File: config.mk
export PLATFORM = ihp-sg13g2
export DESIGN_NAME = parking_time_sched
export DESIGN_NICKNAME = d
export VERILOG_FILES = /design/src/rtl/parking_pkg.sv /design/src/rtl/rr_arbiter.sv /design/src/rtl/parking_time_sched.sv
export SDC_FILE = /design/constraint.sdc
export NUM_CORES = 1
export LEC_CHECK = 0
export ABC_AREA = 0
export BUFFER_PORTS_ARGS = -buffer_cell sg13g2_buf_2
export CELL_PAD_IN_SITES_DETAIL_PLACEMENT = 0
export CELL_PAD_IN_SITES_GLOBAL_PLACEMENT = 1
export CORE_MARGIN = 24
export CORE_UTILIZATION = 44
export CTS_CLUSTER_DIAMETER = 30
export CTS_CLUSTER_SIZE = 5
export DETAILED_ROUTE_END_ITERATION = 10
export GPL_ROUTABILITY_DRIVEN = 1
export PLACE_DENSITY_LB_ADDON = 0.1
export SLEW_MARGIN = 15
export SYNTH_ARGS = -nofsm -noshare
export SYNTH_HDL_FRONTEND = slang
export SYNTH_SLANG_ARGS = --single-unit
File: constraint.sdc
create_clock -name clk -period 2.84 [get_ports clk]
set_clock_uncertainty 0.15 [all_clocks]
set_input_delay 0.426 -clock clk [delete_from_list [all_inputs] [get_ports clk]]
set_output_delay 0.426 -clock clk [all_outputs]
set_load 0.02 [all_outputs]
File: src/rtl/parking_pkg.sv
// Shared widths, snapshot FSM states and the timestamp record for the
// parking-lot time scheduler.
package parking_pkg;
   localparam int unsigned HOUR_W = 5;
   localparam int unsigned MIN_W  = 7;
   localparam int unsigned DAY_W  = 7;

   typedef enum logic [1:0] {
      IDLE    = 2'd0,
      CAPTURE = 2'd1,
      RESP    = 2'd2
   } snap_state_e;

   typedef struct packed {
      logic [DAY_W-1:0]  day;
      logic [HOUR_W-1:0] hour;
      logic [MIN_W-1:0]  minute;
   } timestamp_t;
endpackage

File: src/rtl/rr_arbiter.sv
// Combinational round-robin pick: first set request at or above the pointer,
// scanning upward with wrap-around.
module rr_arbiter #(
   parameter int unsigned NUM_GATES = 4,
   parameter int unsigned PTR_W     = $clog2(NUM_GATES)
) (
   input  logic [NUM_GATES-1:0] req_i,
   input  logic [PTR_W-1:0]     ptr_i,
   output logic                 valid_o,
   output logic [PTR_W-1:0]     idx_o
);

   always_comb begin
      int unsigned pos;
      logic [PTR_W-1:0] pos_t;
      valid_o = 1'b0;
      idx_o   = '0;
      pos     = 0;
      pos_t   = '0;
      for (int unsigned i = 0; i < NUM_GATES; i++) begin
         pos = int'(ptr_i) + i;
         if (pos >= NUM_GATES) pos = pos - NUM_GATES;
         pos_t = PTR_W'(pos);
         if (!valid_o && req_i[pos_t]) begin
            valid_o = 1'b1;
            idx_o   = pos_t;
         end
      end
   end

endmodule

File: src/rtl/parking_time_sched.sv
// Minute-tick prescaler and clear for the lot's time counter, plus a
// round-robin snapshot server handing coherent timestamps to the gates.
module parking_time_sched
   import parking_pkg::*;
#(
   parameter int unsigned CLKS_PER_MIN = 50,
   parameter int unsigned NUM_GATES    = 4
) (
   input  logic                 clk,
   input  logic                 reset,
   input  logic                 run,
   input  logic                 clear_time,
   output logic                 cnt_enable,
   output logic                 cnt_reset,
   input  logic [HOUR_W-1:0]    time_hour,
   input  logic [MIN_W-1:0]     time_minute,
   input  logic [DAY_W-1:0]     time_day,
   input  logic [NUM_GATES-1:0] req,
   output logic [NUM_GATES-1:0] ack,
   output logic [HOUR_W-1:0]    ts_hour,
   output logic [MIN_W-1:0]     ts_minute,
   output logic [DAY_W-1:0]     ts_day,
   output logic                 ts_valid,
   output logic                 busy
);

   localparam int unsigned PRESC_W = $clog2(CLKS_PER_MIN);
   localparam int unsigned PTR_W   = $clog2(NUM_GATES);
   localparam logic [PRESC_W-1:0] PRESC_LAST = PRESC_W'(CLKS_PER_MIN - 1);
   localparam logic [PTR_W-1:0]   PTR_LAST   = PTR_W'(NUM_GATES - 1);

   logic [PRESC_W-1:0] presc_q, presc_d;
   logic               cnt_enable_q, cnt_reset_q, ev_prev_q;
   logic               tick_due, unsafe;

   snap_state_e        state_q, state_d;
   logic [PTR_W-1:0]   grant_q, grant_d;
   logic [PTR_W-1:0]   ptr_q, ptr_d;
   timestamp_t         ts_q, ts_d;
   logic               arb_valid;
   logic [PTR_W-1:0]   arb_idx;

   assign tick_due = run && (presc_q == PRESC_LAST);
   // Counter may be changing during an enable/clear cycle or the one after it.
   assign unsafe   = cnt_enable_q | cnt_reset_q | ev_prev_q;

   always_comb begin
      presc_d = presc_q;
      if (clear_time)         presc_d = '0;
      else if (tick_due)      presc_d = '0;
      else if (run)           presc_d = presc_q + PRESC_W'(1);
   end

   always_ff @(posedge clk or negedge reset) begin
      if (!reset) begin
         presc_q      <= '0;
         cnt_enable_q <= 1'b0;
         cnt_reset_q  <= 1'b1;
         ev_prev_q    <= 1'b0;
      end else begin
         presc_q      <= presc_d;
         cnt_enable_q <= tick_due & ~clear_time;
         cnt_reset_q  <= clear_time;
         ev_prev_q    <= cnt_enable_q | cnt_reset_q;
      end
   end

   rr_arbiter #(
      .NUM_GATES (NUM_GATES),
      .PTR_W     (PTR_W)
   ) u_arb (
      .req_i   (req),
      .ptr_i   (ptr_q),
      .valid_o (arb_valid),
      .idx_o   (arb_idx)
   );

   always_comb begin
      state_d = state_q;
      grant_d = grant_q;
      ptr_d   = ptr_q;
      ts_d    = ts_q;
      case (state_q)
         IDLE: begin
            if (arb_valid) begin
               grant_d = arb_idx;
               state_d = CAPTURE;
            end
         end
         CAPTURE: begin
            if (!unsafe) begin
               ts_d.day    = time_day;
               ts_d.hour   = time_hour;
               ts_d.minute = time_minute;
               state_d     = RESP;
            end
         end
         RESP: begin
            ptr_d   = (grant_q == PTR_LAST) ? '0 : grant_q + PTR_W'(1);
            state_d = IDLE;
         end
         default: state_d = IDLE;
      endcase
   end

   always_ff @(posedge clk or negedge reset) begin
      if (!reset) begin
         state_q <= IDLE;
         grant_q <= '0;
         ptr_q   <= '0;
         ts_q    <= '0;
      end else begin
         state_q <= state_d;
         grant_q <= grant_d;
         ptr_q   <= ptr_d;
         ts_q    <= ts_d;
      end
   end

   assign cnt_enable = cnt_enable_q;
   assign cnt_reset  = cnt_reset_q;
   assign ack        = (state_q == RESP) ? (NUM_GATES'(1) << grant_q) : '0;
   assign ts_valid   = (state_q == RESP);
   assign busy       = (state_q != IDLE);
   assign ts_day     = ts_q.day;
   assign ts_hour    = ts_q.hour;
   assign ts_minute  = ts_q.minute;

endmodule

==> results of run 1 <==
layout make-up:
class | count | area (um2) | share of cell area
clock buffers | 9 | 131 | 0.0396
clock inverters | 6 | 32.7 | 0.00989
inverters | 9 | 49.0 | 0.0148
multi-input cells | 73 | 893 | 0.270
flip-flops and latches | 34 | 1670 | 0.504
repair buffers | 60 | 532 | 0.161
stage by stage:
stage                util  area [um2]  setup slack (ns)  hold WS, ns
floorplan               -        2650              1.57        0.117
finish              0.595        3300              1.30        0.146
global placement    0.566        3140              1.52        0.131
global route        0.595        3300              1.20        0.154
CTS                 0.595        3300              1.30        0.149
detailed placement  0.566        3140              1.49        0.137
sequential cells by signal (all words and copies together) (netlist names):
signal      cells
cnt_enable      1
cnt_reset       1
ev_prev_q       1
grant_q         2
presc_q         6
ptr_q           2
state_q         2
ts_day          7
ts_hour         5
ts_minute       7
power by group:
| part | internal (mW) | total (mW) | switching, mW |
|---|---|---|---|
| clock network | 0.122 | 0.229 | 0.107 |
| logic | 0.198 | 0.401 | 0.203 |
| registers | 0.881 | 0.944 | 0.0632 |
| total | 1.20 | 1.57 | 0.373 |
kinds of logic after synthesis:
kind of cell	synth area share
AO/OA/AOI/OAI	0.0458
XOR/XNOR	0.0273
buffers and inverters	0.0362
flip-flops	0.627
multiplexers	0.137
AND/OR/NAND/NOR	0.126
path summary, 6_finish.rpt:
path | endpoint
worst max-delay path | ack[1]
worst min-delay path | ev_prev_q$_DFF_PN0_
worst max register to register | ts_minute[0]$_DFFE_PN0P_
worst min register to register | ev_prev_q$_DFF_PN0_
max in group asynchronous | ts_minute[5]$_DFFE_PN0P_
min in group asynchronous | presc_q[0]$_DFFE_PN0P_
routing by layer:
| metal | up-vias | track usage |
|---|---|---|
| Metal5 | - | 0 |
| Metal2 | 467 | 0.119 |
| Metal1 | 576 | - |
| Metal3 | 0 | 0.0654 |
| Metal4 | 0 | 0 |
cells in the final DEF, fill, tap and decap left out:
cell and count:
nand3b_1 1, nor2_1 8, inv_1 15, nor4_1 1, or2_1 1, mux2_1 20
buf_4 9, a21oi_1 4, dfrbpq_1 34, xor2_1 4, nand2_1 6, and3_1 1
buf_1 7, a221oi_1 2, a22oi_1 1, nor2b_1 2, nor3_1 5, nand4_1 1
nand2b_1 2, nor3_2 1, o21ai_1 5, buf_2 53, and4_1 1, xnor2_1 1
nand2b_2 2, nand3_1 2, and2_1 2
==> impl_metrics.yaml, run 1 <==
run_status:
  run_status: "completed"
floorplan:
  ios: 54
  start_util: 0.478
  core_area_um2: 5550
  die_h_um: 126
  nWellTaps: 0
  die-area_um2: 15800
  die_w_um: 126
  rows: 19
setup_path:
  reg2reg_setup_slack_ns: 1.52
  worstSetupStartpointType: "flip-flop"
  max_stage_delay_ns: 0.20
  critPathSlowestCell: "dfrbpq_1"
  critPathBufInv: 2
  endpoint_kind: "output port"
  worstSetupPathType: "flip-flop to output port"
  path_cells: "nand2b_1, inv_1, nand2_1, nor2_1, buf_2"
  r2r_cells: 5
  cp.arrival_ns: 0.96
  cp.depth: 5
  path_delay_family: "simple AND/OR/NAND/NOR gates"
  required_ns: 2.26
  startpoint: "state_q[0]$_DFFE_PN0P_"
  critPathMaxFanout: 4
  r2r-start: "cnt_enable$_DFF_PN0_"
route:
  metal2_length_mm: 2.86
  drt_iter0_drc: 56
  top_layer: "Metal3"
  routed_via_density: 5.46
  dr_wl_metal3_mm: 2.15
  ant_nets: 0
  post-route-drc-count: 0
  drt-total-wl_mm: 5.01
  wl_metal4_um: 0
  drtPass1Iterations: 3
  vias: 1043
  drt-wirelength-per-cell_um: 26.2
place:
  numPortBuffers: 53
  dp_hpwl_mm: 4.12
  placed_cells: 176
  place.gp.congestion: 0.548
yosys:
  yosysMostFrequentCell: "dfrbpq_1"
  ys_types: 25
  yosys.area.top_type: "dfrbpq_1"
  ys_warn_count: 1
  syn_nets: 145
  synth_top_area_share: 0.627
  synthTopCellsByCount: "dfrbpq_1, mux2_1, inv_1"
  ys_seq_area_frac: 0.627
  synth_cells: 118
  ys_seq_elements: 34
  syn-mean-instance-area_um2: 22.5
  syn_area_um2: 2650
  ys.flop_type: "dfrbpq_1"
  yosys-top-cells-area: "dfrbpq_1, mux2_1, nor2_1"
min_path:
  hp-start: "cnt_reset$_DFF_PN1_"
  min_delay_path_depth: 1
  worst_hold_path_type: "flip-flop to flip-flop"
final_layout:
  final_cells: 191
  drive_gt1_frac: 0.340
  area_delta_synth_final_pct: 24.4
  antenna_cells: 0
  final_nets: 214
  final.fill_count: 291
clock_network:
  clock_latency_ns: 0.21
  cts-buffers-inserted: 9
  postCtsSetupRepairBufs: 0
  clockBufferDepth: 2
  cts_max_level: 3
  clkSinkCount: 34
  cts-resized-gates: 0
  ctsHoldBuffers: 0
  cts.clk_slew.worst_paths_ns: 0.04
  root_buffer: "buf_4"
  cts_tree: "built"
sta:
  layout_worst_path_cycle_share: 0.541
  setup_violations: 0
  finalHoldViolCount: 0
  worst_slew_pin_slew_ns: 0.222
  rsz0062_at_grt: "false"
  setup_tns_ns: 0
  fmax_mhz: 651
  final_max_slew_viol_count: 0
  max_slew_margin: 0.911
  drv_fanout: 0
  min_period_ns: 1.54
job:
  cap_viol_max_count: 0
power:
  finalPower_mw: 1.57
  p_leak_nw: 160
  power_density_nw_per_um2: 477
  peakVddDrop_mv: 4.45
global_routing:
  grt_max_degree: 9
  antenna_found_initial: 0
  grt_overflow: 0
  grt_pass1_vias: 1076
  grt_first_pass_wirelength_mm: 7.42
  grtUsageTotal: 0.0446
Note: power is estimated with default switching activity, not from simulation.
==> run 2: changes to the inputs <==
- CORE_UTILIZATION: 44 -> 37
- clock period: 2.84 -> 1.2 ns (I/O delays scaled with it)
==> impl_metrics.yaml, run 2 (same netlist as run 1, synthesis figures left out) <==
global_routing:
  grt_max_degree: 9
  grt_first_pass_wirelength_mm: 8.45
  antenna_found_initial: 0
  grt_overflow: 0
  grt_pass1_vias: 1252
  grtUsageTotal: 0.0450
setup_path:
  path_common_cell: "buf_2"
  worstSetupPathType: "flip-flop to output port"
  critPathBufInv: 2
  critPathMaxFanout: 3
  required_ns: 0.87
  endpoint_kind: "output port"
  path_cells: "nand2b_2, buf_2, nor3_1, buf_2"
  startpoint: "state_q[0]$_DFFE_PN0P_"
  r2r-start: "state_q[1]$_DFFE_PN0P_"
  max_stage_delay_ns: 0.19
  worstSetupStartpointType: "flip-flop"
  path_delay_family: "buffers and inverters"
  cp.arrival_ns: 0.85
  critPathSlowestCell: "dfrbpq_2"
power:
  netSwitchingPower_uw: 932
  p_leak_nw: 211
  peakVddDrop_mv: 4.91
  clkPwrFrac: 0.147
  power_density_nw_per_um2: 1030
  p_int_mw: 2.91
  swShare: 0.242
  finalPower_mw: 3.84
  pwr-share-seq: 0.585
  power_frac_comb: 0.269
floorplan:
  die-area_um2: 17600
  start_util: 0.396
  die_h_um: 133
  rows: 21
  core_area_um2: 6710
  ios: 54
  die_w_um: 133
  nWellTaps: 0
route:
  ant_nets: 0
  post-route-drc-count: 0
  drtPass1Iterations: 4
  wl_metal4_um: 7
  metal2_length_mm: 3.10
  routed_via_density: 5.15
  vias: 1112
  drt-wirelength-per-cell_um: 25.8
  drt_iter0_drc: 64
  drt-total-wl_mm: 5.57
  dr_wl_metal3_mm: 2.46
place:
  place.gp.congestion: 0.536
  dp_hpwl_mm: 4.14
  placed_cells: 176
  numPortBuffers: 53
clock_network:
  clockBufferDepth: 2
  clkSinkCount: 34
  cts.clk_slew.worst_paths_ns: 0.04
  root_buffer: "buf_4"
  clock_latency_ns: 0.22
  cts_max_level: 3
  cts_tree: "built"
  cts-buffers-inserted: 9
final_layout:
  drive_gt1_frac: 0.361
  final_nets: 239
  mostFrequentLayoutCells: "buf_2, dfrbpq_1, mux2_1, dlygate4sd3_1, inv_1"
  final_common_cell: "buf_2"
  final.fill_count: 366
  antenna_cells: 0
  final_cells: 216
  register_area_um2: 1670
  multiInputGateArea_um2: 916
  area_delta_synth_final_pct: 40.9
run_status:
  run_status: "completed"
sta:
  drv_fanout: 0
  finalHoldViolCount: 0
  worst_slew_pin_slew_ns: 0.235
  fmax_mhz: 847
  setup_violations: 0
  max_slew_margin: 0.906
  min_period_ns: 1.18
  final_max_slew_viol_count: 0
  layout_worst_path_cycle_share: 0.984
  rsz0062_at_grt: "true"
min_path:
  hp-start: "run"
  worst_hold_path_type: "input pin to flip-flop"
job:
  cap_viol_max_count: 0
-- run 2: final timing paths --
| kind | end | slack (ns) | cells past startpoint |
|---|---|---|---|
| setup / recovery | ack[2] | 0.02 | 4 |
| hold / removal | presc_q[4]$_DFFE_PN0P_ | 0.02 | 3 |
| setup reg to reg | ts_day[4]$_DFFE_PN0P_ | 0.09 | 4 |
| hold reg to reg | ev_prev_q$_DFF_PN0_ | 0.14 | 1 |
| max in group asynchronous | ts_minute[3]$_DFFE_PN0P_ | 0.53 | 3 |
| min in group asynchronous | presc_q[0]$_DFFE_PN0P_ | 0.05 | 1 |
-- run 2: timing repair --
item	4_1_cts	5_1_grt
setup buffers	1	4
setup endpoints to repair	2	12
pin swaps	0	2
gates cloned	0	0
hold endpoints to repair	24	2
hold buffers	18	2
resized for setup	3	7
-- run 2: metrics by stage --
stage | worst slack (ns) | hold WS (ns) | TNS [ns] | area, um2 | util
global route | -0.0403 | 0.00648 | -0.142 | 3740 | 0.558
detailed placement | 0.0538 | 0.124 | 0 | 3170 | 0.472
global placement | 0.0857 | 0.123 | 0 | 3170 | 0.472
CTS | 0.00608 | 0.000286 | 0 | 3640 | 0.543
finish | 0.0190 | 0.0169 | 0 | 3740 | 0.558
floorplan | 0.171 | 0.0827 | 0 | 2650 | -
-- run 2: final cells by class --
type,instances,share of cell area
multi-input cells,73,0.245
flip-flops and latches,34,0.446
repair buffers,85,0.251
clock buffers,9,0.0349
inverters,9,0.0145
clock inverters,6,0.00873
-- run 2: power groups by stage --
| stage | registers [mW] | clock network [mW] | logic [mW] |
|---|---|---|---|
| 2_1_floorplan | 2.41 | 0 | 0.407 |
| 3_5_place_dp | 2.26 | 0 | 0.978 |
| 6_report | 2.25 | 0.563 | 1.03 |
| 5_1_grt | 2.29 | 0.628 | 1.13 |
| 3_3_place_gp | 2.25 | 0 | 0.969 |
| 4_1_cts | 2.25 | 0.582 | 1.02 |
-- run 2: metal layers --
layer   part of all wire  GRT usage
Metal5                 0          0
Metal4            0.0013          0
Metal3              0.44     0.0715
Metal2              0.56      0.113
-- run 2: worst min-delay path: stages --
cell     delay, ns
buf_2         0.07
a21oi_1       0.07
nor3_1        0.03
